## config.mk

```make
export PLATFORM = asap7
export DESIGN_NAME = bcd_digit_streamer
export DESIGN_NICKNAME = d
export VERILOG_FILES = /design/src/rtl/bcd_digit_streamer.sv
export SDC_FILE = /design/constraint.sdc
export NUM_CORES = 1
export LEC_CHECK = 0
export BUFFER_PORTS_ARGS = -buffer_cell BUFx2_ASAP7_75t_R
export CORE_AREA = 1 1 13 13.2
export CORNER = TC
export DETAILED_ROUTE_END_ITERATION = 10
export DIE_AREA = 0 0 14 14.2
export PLACE_DENSITY_LB_ADDON = 0.2
export SETUP_SLACK_MARGIN = 20.0
export SLEW_MARGIN = 25
export SYNTH_ARGS = -nofsm -noshare
export SYNTH_HDL_FRONTEND = slang
export SYNTH_SLANG_ARGS = --single-unit
```

## constraint.sdc

```tcl
# times in ps, capacitances in fF
create_clock -name clk -period 430 [get_ports clk]
set_input_delay 64.5 -clock clk [delete_from_list [all_inputs] [get_ports clk]]
set_output_delay 64.5 -clock clk [all_outputs]
set_load 1 [all_outputs]
```

## src/rtl/bcd_digit_streamer.sv

```systemverilog
// Purpose: NUM_DIGITS-digit BCD up/down counter that snapshots its value on request and streams it MSD first.
// Latency: first digit valid 1 cycle after start; NUM_DIGITS cycles per frame at full rate, plus 1 DONE cycle.
// Backpressure: each digit is held stable while out_valid=1 and out_ready=0; start is ignored while busy.
module bcd_digit_streamer #(
    parameter int NUM_DIGITS = 4,
    parameter int IDX_W      = 2
) (
    input  logic                    clk,
    input  logic                    rst_n,
    input  logic                    en,
    input  logic                    up_dn,
    input  logic                    load,
    input  logic [4*NUM_DIGITS-1:0] load_val,
    input  logic                    start,
    input  logic                    out_ready,
    output logic [4*NUM_DIGITS-1:0] count,
    output logic                    tc,
    output logic                    load_err,
    output logic                    busy,
    output logic                    out_valid,
    output logic [IDX_W-1:0]        out_idx,
    output logic                    out_a,
    output logic                    out_b,
    output logic                    out_c,
    output logic                    out_d,
    output logic                    frame_done
);

    localparam int W = 4 * NUM_DIGITS;

    typedef enum logic [1:0] {
        IDLE = 2'd0,
        SEND = 2'd1,
        DONE = 2'd2
    } state_t;

    state_t           state;
    state_t           state_nxt;
    logic [W-1:0]     snap;
    logic [W-1:0]     snap_nxt;
    logic [IDX_W-1:0] idx_nxt;
    logic             valid_nxt;

    logic [W-1:0]     cnt_up;
    logic [W-1:0]     cnt_dn;
    logic [W-1:0]     load_clean;
    logic             carry;
    logic             borrow;
    logic             load_bad;
    logic [3:0]       dig;
    logic [3:0]       cur_dig;

    // Ripple BCD increment/decrement candidates and a sanitised load value.
    // After the loop, carry/borrow are set only when every digit was 9 (resp. 0),
    // which is exactly the wrap condition.
    always_comb begin
        cnt_up     = '0;
        cnt_dn     = '0;
        load_clean = '0;
        carry      = 1'b1;
        borrow     = 1'b1;
        load_bad   = 1'b0;
        dig        = '0;
        for (int i = 0; i < NUM_DIGITS; i++) begin
            dig = count[4*i +: 4];
            if (carry) begin
                cnt_up[4*i +: 4] = (dig == 4'd9) ? 4'd0 : dig + 4'd1;
            end else begin
                cnt_up[4*i +: 4] = dig;
            end
            carry = carry & (dig == 4'd9);
            if (borrow) begin
                cnt_dn[4*i +: 4] = (dig == 4'd0) ? 4'd9 : dig - 4'd1;
            end else begin
                cnt_dn[4*i +: 4] = dig;
            end
            borrow = borrow & (dig == 4'd0);
            if (load_val[4*i +: 4] > 4'd9) begin
                load_bad = 1'b1;
            end else begin
                load_clean[4*i +: 4] = load_val[4*i +: 4];
            end
        end
    end

    // Counter register: load beats count enable; tc and load_err are single-cycle pulses.
    always_ff @(posedge clk) begin
        if (!rst_n) begin
            count    <= '0;
            tc       <= 1'b0;
            load_err <= 1'b0;
        end else begin
            tc       <= 1'b0;
            load_err <= 1'b0;
            if (load) begin
                count    <= load_clean;
                load_err <= load_bad;
            end else if (en) begin
                if (up_dn) begin
                    count <= cnt_up;
                    tc    <= carry;
                end else begin
                    count <= cnt_dn;
                    tc    <= borrow;
                end
            end
        end
    end

    // Stream FSM state and frame registers.
    always_ff @(posedge clk) begin
        if (!rst_n) begin
            state     <= IDLE;
            snap      <= '0;
            out_idx   <= '0;
            out_valid <= 1'b0;
        end else begin
            state     <= state_nxt;
            snap      <= snap_nxt;
            out_idx   <= idx_nxt;
            out_valid <= valid_nxt;
        end
    end

    // Next-state logic: snapshot on start from IDLE, step down the digit index on each handshake.
    always_comb begin
        state_nxt = state;
        snap_nxt  = snap;
        idx_nxt   = out_idx;
        valid_nxt = out_valid;
        case (state)
            IDLE: begin
                if (start) begin
                    snap_nxt  = count;
                    idx_nxt   = IDX_W'(NUM_DIGITS - 1);
                    valid_nxt = 1'b1;
                    state_nxt = SEND;
                end
            end
            SEND: begin
                if (out_valid && out_ready) begin
                    if (out_idx != '0) begin
                        idx_nxt = out_idx - IDX_W'(1);
                    end else begin
                        valid_nxt = 1'b0;
                        state_nxt = DONE;
                    end
                end
            end
            DONE: begin
                state_nxt = IDLE;
            end
            default: begin
                state_nxt = IDLE;
            end
        endcase
    end

    // Select the snapshot digit under out_idx; forced to 0 when no digit is valid.
    always_comb begin
        cur_dig = '0;
        for (int i = 0; i < NUM_DIGITS; i++) begin
            if (out_valid && (out_idx == IDX_W'(i))) begin
                cur_dig = snap[4*i +: 4];
            end
        end
    end

    assign {out_a, out_b, out_c, out_d} = cur_dig;
    assign busy       = (state != IDLE);
    assign frame_done = (state == DONE);

endmodule

```

## asap7_excerpts/config.mk

```make
# Some lines of asap7/config.mk
# A value set with ?= is a default, which the design's own settings replace.
export DONT_USE_CELLS          = *x1p*_ASAP7* *xp*_ASAP7*
export DONT_USE_CELLS          += SDF* ICG*
export MIN_ROUTING_LAYER       ?= M2
export MIN_CLK_ROUTING_LAYER   ?= M4
export MAX_ROUTING_LAYER       ?= M7
```

## asap7_excerpts/tech.lef

```lef
# Some lines of asap7/lef/asap7_tech_1x_201209.lef
LAYER M1
  TYPE ROUTING ;
  DIRECTION VERTICAL ;
  PITCH 0.036 ;
  WIDTH 0.018 ;
END M1
LAYER M2
  TYPE ROUTING ;
  DIRECTION HORIZONTAL ;
  WIDTH 0.018 ;
  PITCH 0.045 0.036 ;
END M2
LAYER M3
  TYPE ROUTING ;
  DIRECTION VERTICAL ;
  PITCH 0.036 ;
  WIDTH 0.018 ;
END M3
LAYER M4
  TYPE ROUTING ;
  DIRECTION HORIZONTAL ;
  PITCH 0.048 ;
  WIDTH 0.024 ;
END M4
LAYER M5
  TYPE ROUTING ;
  DIRECTION VERTICAL ;
  PITCH 0.048 ;
  WIDTH 0.024 ;
END M5
LAYER M6
  TYPE ROUTING ;
  DIRECTION HORIZONTAL ;
  PITCH 0.064 ;
  WIDTH 0.032 ;
END M6
LAYER M7
  TYPE ROUTING ;
  DIRECTION VERTICAL ;
  PITCH 0.064 ;
  WIDTH 0.032 ;
  TYPE ROUTING ;
  DIRECTION VERTICAL ;
END M7
# Some lines of asap7/lef/asap7sc7p5t_28_R_1x_220121a.lef
SITE asap7sc7p5t
  CLASS CORE ;
  SIZE 0.054 BY 0.270 ;
END asap7sc7p5t
```

## asap7_excerpts/setRC.tcl

```tcl
# Some lines of asap7/setRC.tcl
# Resistance in kohm and capacitance in fF, per um of wire. Final timing uses extracted values instead.
set_layer_rc -layer M2 -resistance 4.62311E-02 -capacitance 1.84542E-01
set_layer_rc -layer M3 -resistance 3.63251E-02 -capacitance 1.53955E-01
set_layer_rc -layer M4 -resistance 2.03083E-02 -capacitance 1.89434E-01
set_layer_rc -layer M5 -resistance 1.93005E-02 -capacitance 1.71593E-01
set_layer_rc -layer M6 -resistance 1.18619E-02 -capacitance 1.76146E-01
set_layer_rc -layer M7 -resistance 1.25311E-02 -capacitance 1.47030E-01
set_wire_rc -signal -resistance 3.23151E-02 -capacitance 1.73323E-01
set_wire_rc -clock -resistance 5.13971E-02 -capacitance 1.44549E-01
```

## asap7_excerpts/cells.lib

```liberty
/* An excerpt, not the whole library; the values are those that the flow read. Cells: for some kinds
   of gate, the type with the most instances after synthesis. Some cells of the worst setup path
   after synthesis are included. Some of that path's arcs have their delay table, with only the
   index points near the path's slews and loads. Of an arc's conditions, only those that set its
   delay on the path are kept. Further tables are examples, with their first few index points only.
   Units and nominal conditions, the same in each file, are given once. Other cells, attributes and
   tables are omitted. */
/* asap7/lib/NLDM/asap7sc7p5t_AO_RVT_TT_nldm_211120.lib.gz */
library (asap7sc7p5t_AO_RVT_TT_nldm_211120) {
  delay_model : table_lookup;
  capacitive_load_unit (1,ff);
  leakage_power_unit : "1pW";
  time_unit : "1ps";
  voltage_unit : "1V";
  input_threshold_pct_fall : 50;
  input_threshold_pct_rise : 50;
  nom_temperature : 25;
  nom_voltage : 0.7;
  output_threshold_pct_fall : 50;
  output_threshold_pct_rise : 50;
  slew_lower_threshold_pct_fall : 10;
  slew_lower_threshold_pct_rise : 10;
  slew_upper_threshold_pct_fall : 90;
  slew_upper_threshold_pct_rise : 90;
  operating_conditions (PVT_0P7V_25C) {
    process : 1;
    temperature : 25;
    voltage : 0.7;
  }
  lu_table_template (delay_template_7x7_x1) {
    variable_1 : input_net_transition;
    variable_2 : total_output_net_capacitance;
  }
  cell (AO21x1_ASAP7_75t_R) {
    area : 0.08748;
    pin (Y) {
      direction : output;
      function : "(A1 * A2) + (B)";
      max_capacitance : 46.08;
      timing () {
        related_pin : "B";
        timing_sense : positive_unate;
        timing_type : combinational;
        when : "(!A1 * A2)";
        cell_rise (delay_template_7x7_x1) {
          index_1 ("10, 20, 40, 80");
          index_2 ("2.88, 5.76");
          values ( \
            "24.4576, 35.9069", \
            "27.4473, 38.9215", \
            "31.7062, 43.225", \
            "37.377, 48.9099" \
          );
        }
      }
    }
    pin (A1) {
      direction : input;
      capacitance : 0.556025;
      rise_capacitance : 0.556025;
      fall_capacitance : 0.547479;
    }
    pin (A2) {
      direction : input;
      capacitance : 0.57002;
      rise_capacitance : 0.57002;
      fall_capacitance : 0.56961;
    }
    pin (B) {
      direction : input;
      capacitance : 0.570737;
      rise_capacitance : 0.56451;
      fall_capacitance : 0.570737;
    }
  }
  cell (AO31x2_ASAP7_75t_R) {
    area : 0.23328;
    pin (Y) {
      direction : output;
      function : "(A1 * A2 * A3) + (B)";
      max_capacitance : 92.16;
      timing () {
        related_pin : "A1";
        timing_sense : positive_unate;
        timing_type : combinational;
        cell_rise (delay_template_7x7_x1) {
          index_1 ("10, 20, 40");
          index_2 ("1.44, 2.88");
          values ( \
            "21.9224, 25.5862", \
            "24.92, 28.5798", \
            "29.8125, 33.5195" \
          );
        }
      }
    }
    pin (A1) {
      direction : input;
      capacitance : 1.10756;
      rise_capacitance : 1.09548;
      fall_capacitance : 1.10756;
    }
    pin (A2) {
      direction : input;
      capacitance : 1.03094;
      rise_capacitance : 1.03094;
      fall_capacitance : 1.02899;
    }
    pin (A3) {
      direction : input;
      capacitance : 1.02065;
      rise_capacitance : 1.02065;
      fall_capacitance : 1.01781;
    }
    pin (B) {
      direction : input;
      capacitance : 0.911775;
      rise_capacitance : 0.911775;
      fall_capacitance : 0.910546;
    }
  }
}
/* asap7/lib/NLDM/asap7sc7p5t_INVBUF_RVT_TT_nldm_220122.lib.gz */
library (asap7sc7p5t_INVBUF_RVT_TT_nldm_211120) {
  lu_table_template (delay_template_7x7_x1) {
    variable_1 : input_net_transition;
    variable_2 : total_output_net_capacitance;
  }
  cell (BUFx3_ASAP7_75t_R) {
    area : 0.08748;
    pin (Y) {
      direction : output;
      function : "A";
      max_capacitance : 92.16;
      timing () {
        related_pin : "A";
        timing_sense : positive_unate;
        timing_type : combinational;
        cell_fall (delay_template_7x7_x1) {
          index_1 ("5, 10, 20");
          index_2 ("5.76, 11.52");
          values ( \
            "22.6254, 29.2754", \
            "24.3236, 30.9962", \
            "27.9728, 34.4761" \
          );
        }
      }
    }
    pin (A) {
      direction : input;
      capacitance : 0.62959;
      rise_capacitance : 0.62959;
      fall_capacitance : 0.629566;
    }
  }
}
/* asap7/lib/NLDM/asap7sc7p5t_OA_RVT_TT_nldm_211120.lib.gz */
library (asap7sc7p5t_OA_RVT_TT_nldm_211120) {
  lu_table_template (delay_template_7x7_x1) {
    variable_1 : input_net_transition;
    variable_2 : total_output_net_capacitance;
  }
  cell (OA211x2_ASAP7_75t_R) {
    area : 0.11664;
    leakage_power () {
      value : 158.446;
    }
    pin (Y) {
      direction : output;
      function : "(A1 * B * C) + (A2 * B * C)";
      max_capacitance : 92.16;
      timing () {
        related_pin : "B";
        timing_sense : positive_unate;
        timing_type : combinational;
        when : "(A1 * !A2 * C)";
        cell_rise (delay_template_7x7_x1) {
          index_1 ("5, 10, 20");
          index_2 ("1.44, 2.88");
          values ( \
            "26.8818, 31.0281", \
            "28.1596, 32.3016", \
            "30.5514, 34.6914" \
          );
        }
      }
    }
    pin (A1) {
      direction : input;
      capacitance : 0.488092;
      rise_capacitance : 0.483123;
      fall_capacitance : 0.488092;
    }
    pin (A2) {
      direction : input;
      capacitance : 0.516908;
      rise_capacitance : 0.516651;
      fall_capacitance : 0.516908;
    }
    pin (B) {
      direction : input;
      capacitance : 0.393812;
      rise_capacitance : 0.393812;
      fall_capacitance : 0.387549;
    }
    pin (C) {
      direction : input;
      capacitance : 0.404454;
      rise_capacitance : 0.404454;
      fall_capacitance : 0.395856;
    }
  }
}
/* asap7/lib/NLDM/asap7sc7p5t_SEQ_RVT_TT_nldm_220123.lib */
library (asap7sc7p5t_SEQ_RVT_TT_nldm_220123) {
  power_lut_template (passive_power_template_7x1) {
    variable_1 : input_transition_time;
  }
  cell (DFFHQNx1_ASAP7_75t_R) {
    area : 0.2916;
    leakage_power () {
      value : 229.737;
    }
    pin (QN) {
      direction : output;
      function : "IQN";
      max_capacitance : 46.08;
    }
    pin (CLK) {
      direction : input;
      capacitance : 0.474736;
      rise_capacitance : 0.474467;
      fall_capacitance : 0.474736;
      internal_power () {
        when : "(!D * !QN)";
        fall_power (passive_power_template_7x1) {
          index_1 ("5, 10");
          values ( \
            "0.573837, 0.570405" \
          );
        }
      }
    }
    pin (D) {
      direction : input;
      capacitance : 0.558822;
      rise_capacitance : 0.558822;
      fall_capacitance : 0.555706;
    }
    ff (IQN,IQNN) {
      clocked_on : "CLK";
      next_state : "!D";
    }
  }
}
/* asap7/lib/NLDM/asap7sc7p5t_SIMPLE_RVT_TT_nldm_211120.lib.gz */
library (asap7sc7p5t_SIMPLE_RVT_TT_nldm_211120) {
  lu_table_template (delay_template_7x7_x1) {
    variable_1 : input_net_transition;
    variable_2 : total_output_net_capacitance;
  }
  cell (NAND2x1_ASAP7_75t_R) {
    area : 0.08748;
    leakage_power () {
      value : 91.2355;
    }
    pin (Y) {
      direction : output;
      function : "(!A) + (!B)";
      max_capacitance : 46.08;
      timing () {
        related_pin : "A";
        timing_sense : negative_unate;
        timing_type : combinational;
        cell_rise (delay_template_7x7_x1) {
          index_1 ("20, 40");
          index_2 ("2.88, 5.76");
          values ( \
            "24.5881, 36.0576", \
            "32.1452, 43.7216" \
          );
        }
      }
    }
    pin (A) {
      direction : input;
      capacitance : 0.990183;
      rise_capacitance : 0.990183;
      fall_capacitance : 0.953971;
    }
    pin (B) {
      direction : input;
      capacitance : 0.990331;
      rise_capacitance : 0.988843;
      fall_capacitance : 0.990331;
    }
  }
}
```

; The excerpt's cells in the synthesized netlist
[synth_cells_by_type]
columns = cell_type, n, area_um2
row1 = DFFHQNx1, 39, 11.372
row2 = OA211x2, 38, 4.432
row3 = NAND2x1, 31, 2.712
row4 = AO21x1, 24, 2.100
row5 = BUFx3, 8, 0.700
row6 = AO31x2, 3, 0.700
row7 = other types (27), 210, 19.800
row8 = all cells, 353, 41.815

; Cell delays on the worst setup path before layout
; Ideal clock, no wire load.
[synth_path_start]
path_type = in2reg
input_arrival_ps = 64.5
[synth_arcs]
columns = cell_type, pins, edges, in_slew_ps, load_fF, arc_delay_ps, t_out_ps
row1 = BUFx3, A -> Y, fall -> fall, 0.0, 6.05, 21.3, 85.8
row2 = BUFx3, A -> Y, fall -> fall, 18.1, 6.93, 28.6, 114.4
row3 = NAND2x1, A -> Y, fall -> rise, 20.1, 3.50, 27.1, 141.4
row4 = AO21x1, B -> Y, rise -> rise, 38.4, 3.62, 34.3, 175.8
row5 = AO31x2, A1 -> Y, rise -> rise, 36.0, 0.39, 26.1, 201.9
row6 = OA211x2, B -> Y, rise -> rise, 9.7, 0.56, 25.6, 227.5
[synth_capture]
arrival_time_ps = 227.5
t_required_ps = 409.9
slack_ps = 182.4

==> impl_metrics.json <==
{
  "vias": 3342,
  "rsz0062_at_grt": "false",
  "fin_nets": 406,
  "hpwl_um": 753,
  "fp.coreArea_um2": 142,
  "io_pins": 50,
  "drt_iter0_markers": 64,
  "ys_seq_area_share_pct": 27.2,
  "cts_resized": 0,
  "wl_per_cell_um": 2.12,
  "ys_async_sr_fraction_pct": 0,
  "worst-setup-path-type": "reg2out",
  "status": "completed",
  "period_minus_slack_ps": 364,
  "synthAdderAreaFrac_pct": 0,
  "synth_area_leader_cell": "DFFHQNx1",
  "finalClockSkew_ps": 3.45,
  "drc": 0,
  "endpoint_kind": "output pin",
  "grt_use_total_pct": 6.25,
  "clockBufferDepth": 2,
  "setup_violations": 0,
  "dieArea_um2": 199,
  "peakVddDrop_mv": 1.41,
  "cts_hold_buf": 0,
  "relSlewSlack_pct": 63.2,
  "area_delta_synth_final_pct": 11.1,
  "synth_compound_area_share_pct": 31.2,
  "required_ps": 366,
  "io_buffer_count": 49,
  "yosysMostFrequentCell": "DFFHQNx1",
  "start_util_pct": 29.5,
  "critPathArrivalTime_ps": 300,
  "nFillCells": 707,
  "grt_pass1_wl_um": 1550,
  "clk_pin_slew_ps": 25,
  "grt_start_max_net_pins": 35,
  "root_buffer": "BUFx4",
  "finalHoldViolCount": 0,
  "wirelength_um": 1000,
  "leakage_uw": 0.0373,
  "synth.avg_cell_area_um2": 0.118,
  "maxCapViolations": 0,
  "num_antenna_cells": 0,
  "place.gp.congestion": 0.527,
  "first_global_vias": 2973,
  "worstMarginPinSlew_ps": 118,
  "clk_latency_ps": 57,
  "yosys.area_share.simple_pct": 27.5,
  "finalSetupTns_ps": 0,
  "cts_buffers": 5,
  "cp-start-kind": "register",
  "synth-seq-cells": 39,
  "via_per_inst": 7.08,
  "tritoncts": "done",
  "synthCells": 353,
  "synth.top_cells.by_count": "DFFHQNx1 (39), OA211x2 (38), NAND2x1 (31)",
  "power.density_nw_per_um2": 6420,
  "crit_fanout": 14,
  "rows": 44,
  "netlist_top_cells_area": "DFFHQNx1 (27%), OA211x2 (11%), NAND2x1 (6.5%), AO21x1 (5.0%), NOR2x1 (3.6%)",
  "finalMaxSlewViolations": 0,
  "synth_comb_area_leader": "compound AO/OA/AOI/OAI gates",
  "synth_fp_nets": 376,
  "die_h_um": 14.2,
  "synth_xor_area_share_pct": 3.07,
  "cts_htree_levels": 2,
  "layout-drive-gt1-share_pct": 40.9,
  "cts_setup_buffers": 0,
  "holdWs_ps": 35.5,
  "synth_warnings": 1,
  "synthFlopType": "DFFHQNx1",
  "synth_top_cell_area_share_pct": 27.2,
  "dr.pass1.iters": 4,
  "ant_nets": 0,
  "fin_crit_sh_pct": 84.7,
  "grt-ovfl-total": 0,
  "post_synth_num_cell_types": 33,
  "netlist_area_um2": 41.8,
  "cts.sinks": 39,
  "die_x_um": 14,
  "max_freq_mhz": 2750,
  "hold_path.class": "in2reg"
}
## where the power goes
group,switching [uW],internal (uW)
clock,37.0,31.8
combinational,44.6,48.9
sequential,16.8,119
## path summary, 6_finish.rpt
| path | from | end | slack (ps) | depth (start not counted) |
|---|---|---|---|---|
| worst max-delay path | out_idx[1]$_SDFFE_PN0P_ | out_b | 66 | 4 |
| worst min-delay path | load_val[1] | count[3]$_SDFFE_PN0P_ | 35 | 3 |
| worst min register to register | count[11]$_SDFFE_PN0P_ | count[11]$_SDFFE_PN0P_ | 70 | 1 |
| worst max register to register | count[4]$_SDFFE_PN0P_ | count[8]$_SDFFE_PN0P_ | 134 | 5 |
## worst max-delay path, cell delays in order, from the launching register on
cell,delay [ps]
DFFHQNx1,103
INVx1,44
OA211x2,53
OA21x2,24
BUFx2,19
## cell type report
type | count | area, um2 | share of cell area, %
Multi-Input combinational cell | 244 | 25.8 | 55.6
Inverter | 40 | 1.92 | 4.14
Timing Repair Buffer | 53 | 3.92 | 8.45
Tap cell | 88 | 2.57 | 5.53
Sequential cell | 39 | 11.4 | 24.5
Clock buffer | 8 | 0.816 | 1.76
## cells in the final DEF (no fill, tap or decap), drive strengths merged
cell type	instances
OA31	1
OR2	8
NAND2	31
AO31	3
AOI211	1
AO32	7
OA21	14
OAI21	7
OR4	11
AND3	16
DFFHQN	39
AO22	2
INV	40
XNOR2	8
NOR2	17
AO21	25
AOI221	3
AND4	12
AO221	3
OR3	12
OA211	38
AO33	1
BUF	61
AND2	11
AOI21	7
NOR3	3
AND5	3
## flip-flops by register name, summed over array words and instances (netlist names)
| name | cells |
|---|---|
| state | 2 |
| out_idx | 2 |
| count | 16 |
| load_err | 1 |
| out_valid | 1 |
| snap | 16 |
| tc | 1 |
## metrics by stage
| step | area (um2) | utilization, % | std cells | setup slack (ps) | power [uW] |
|---|---|---|---|---|---|
| CTS | 46.4 | 32.8 | 472 | 60.3 | 301 |
| finish | 46.4 | 32.8 | 472 | 65.8 | 298 |
| floorplan | 41.8 | - | 353 | 182 | 219 |
| global route | 46.4 | 32.8 | 472 | 49.9 | 310 |
| global placement | 45.6 | 32.2 | 464 | 128 | 234 |
| detailed placement | 45.6 | 32.2 | 464 | 127 | 234 |
## metal layers
metal	global-route usage, %	wire length (um)	vias to the layer above
M7	0	0	-
M6	0	0	0
M5	1.85	29	0
M4	2.00	69	30
M3	11.8	468	154
M2	14.7	434	1838
M1	-	-	1320
## cell families (layout without fill, tap and decap cells)
group / Yosys count / after routing
and+or+nand+nor: 124 / 124
xor gates and xnor gates: 8 / 8
AOI/OAI and AO/OA: 112 / 112
DFF: 39 / 39
buffers and inverters: 70 / 101
(Power assumes the default switching activity.)
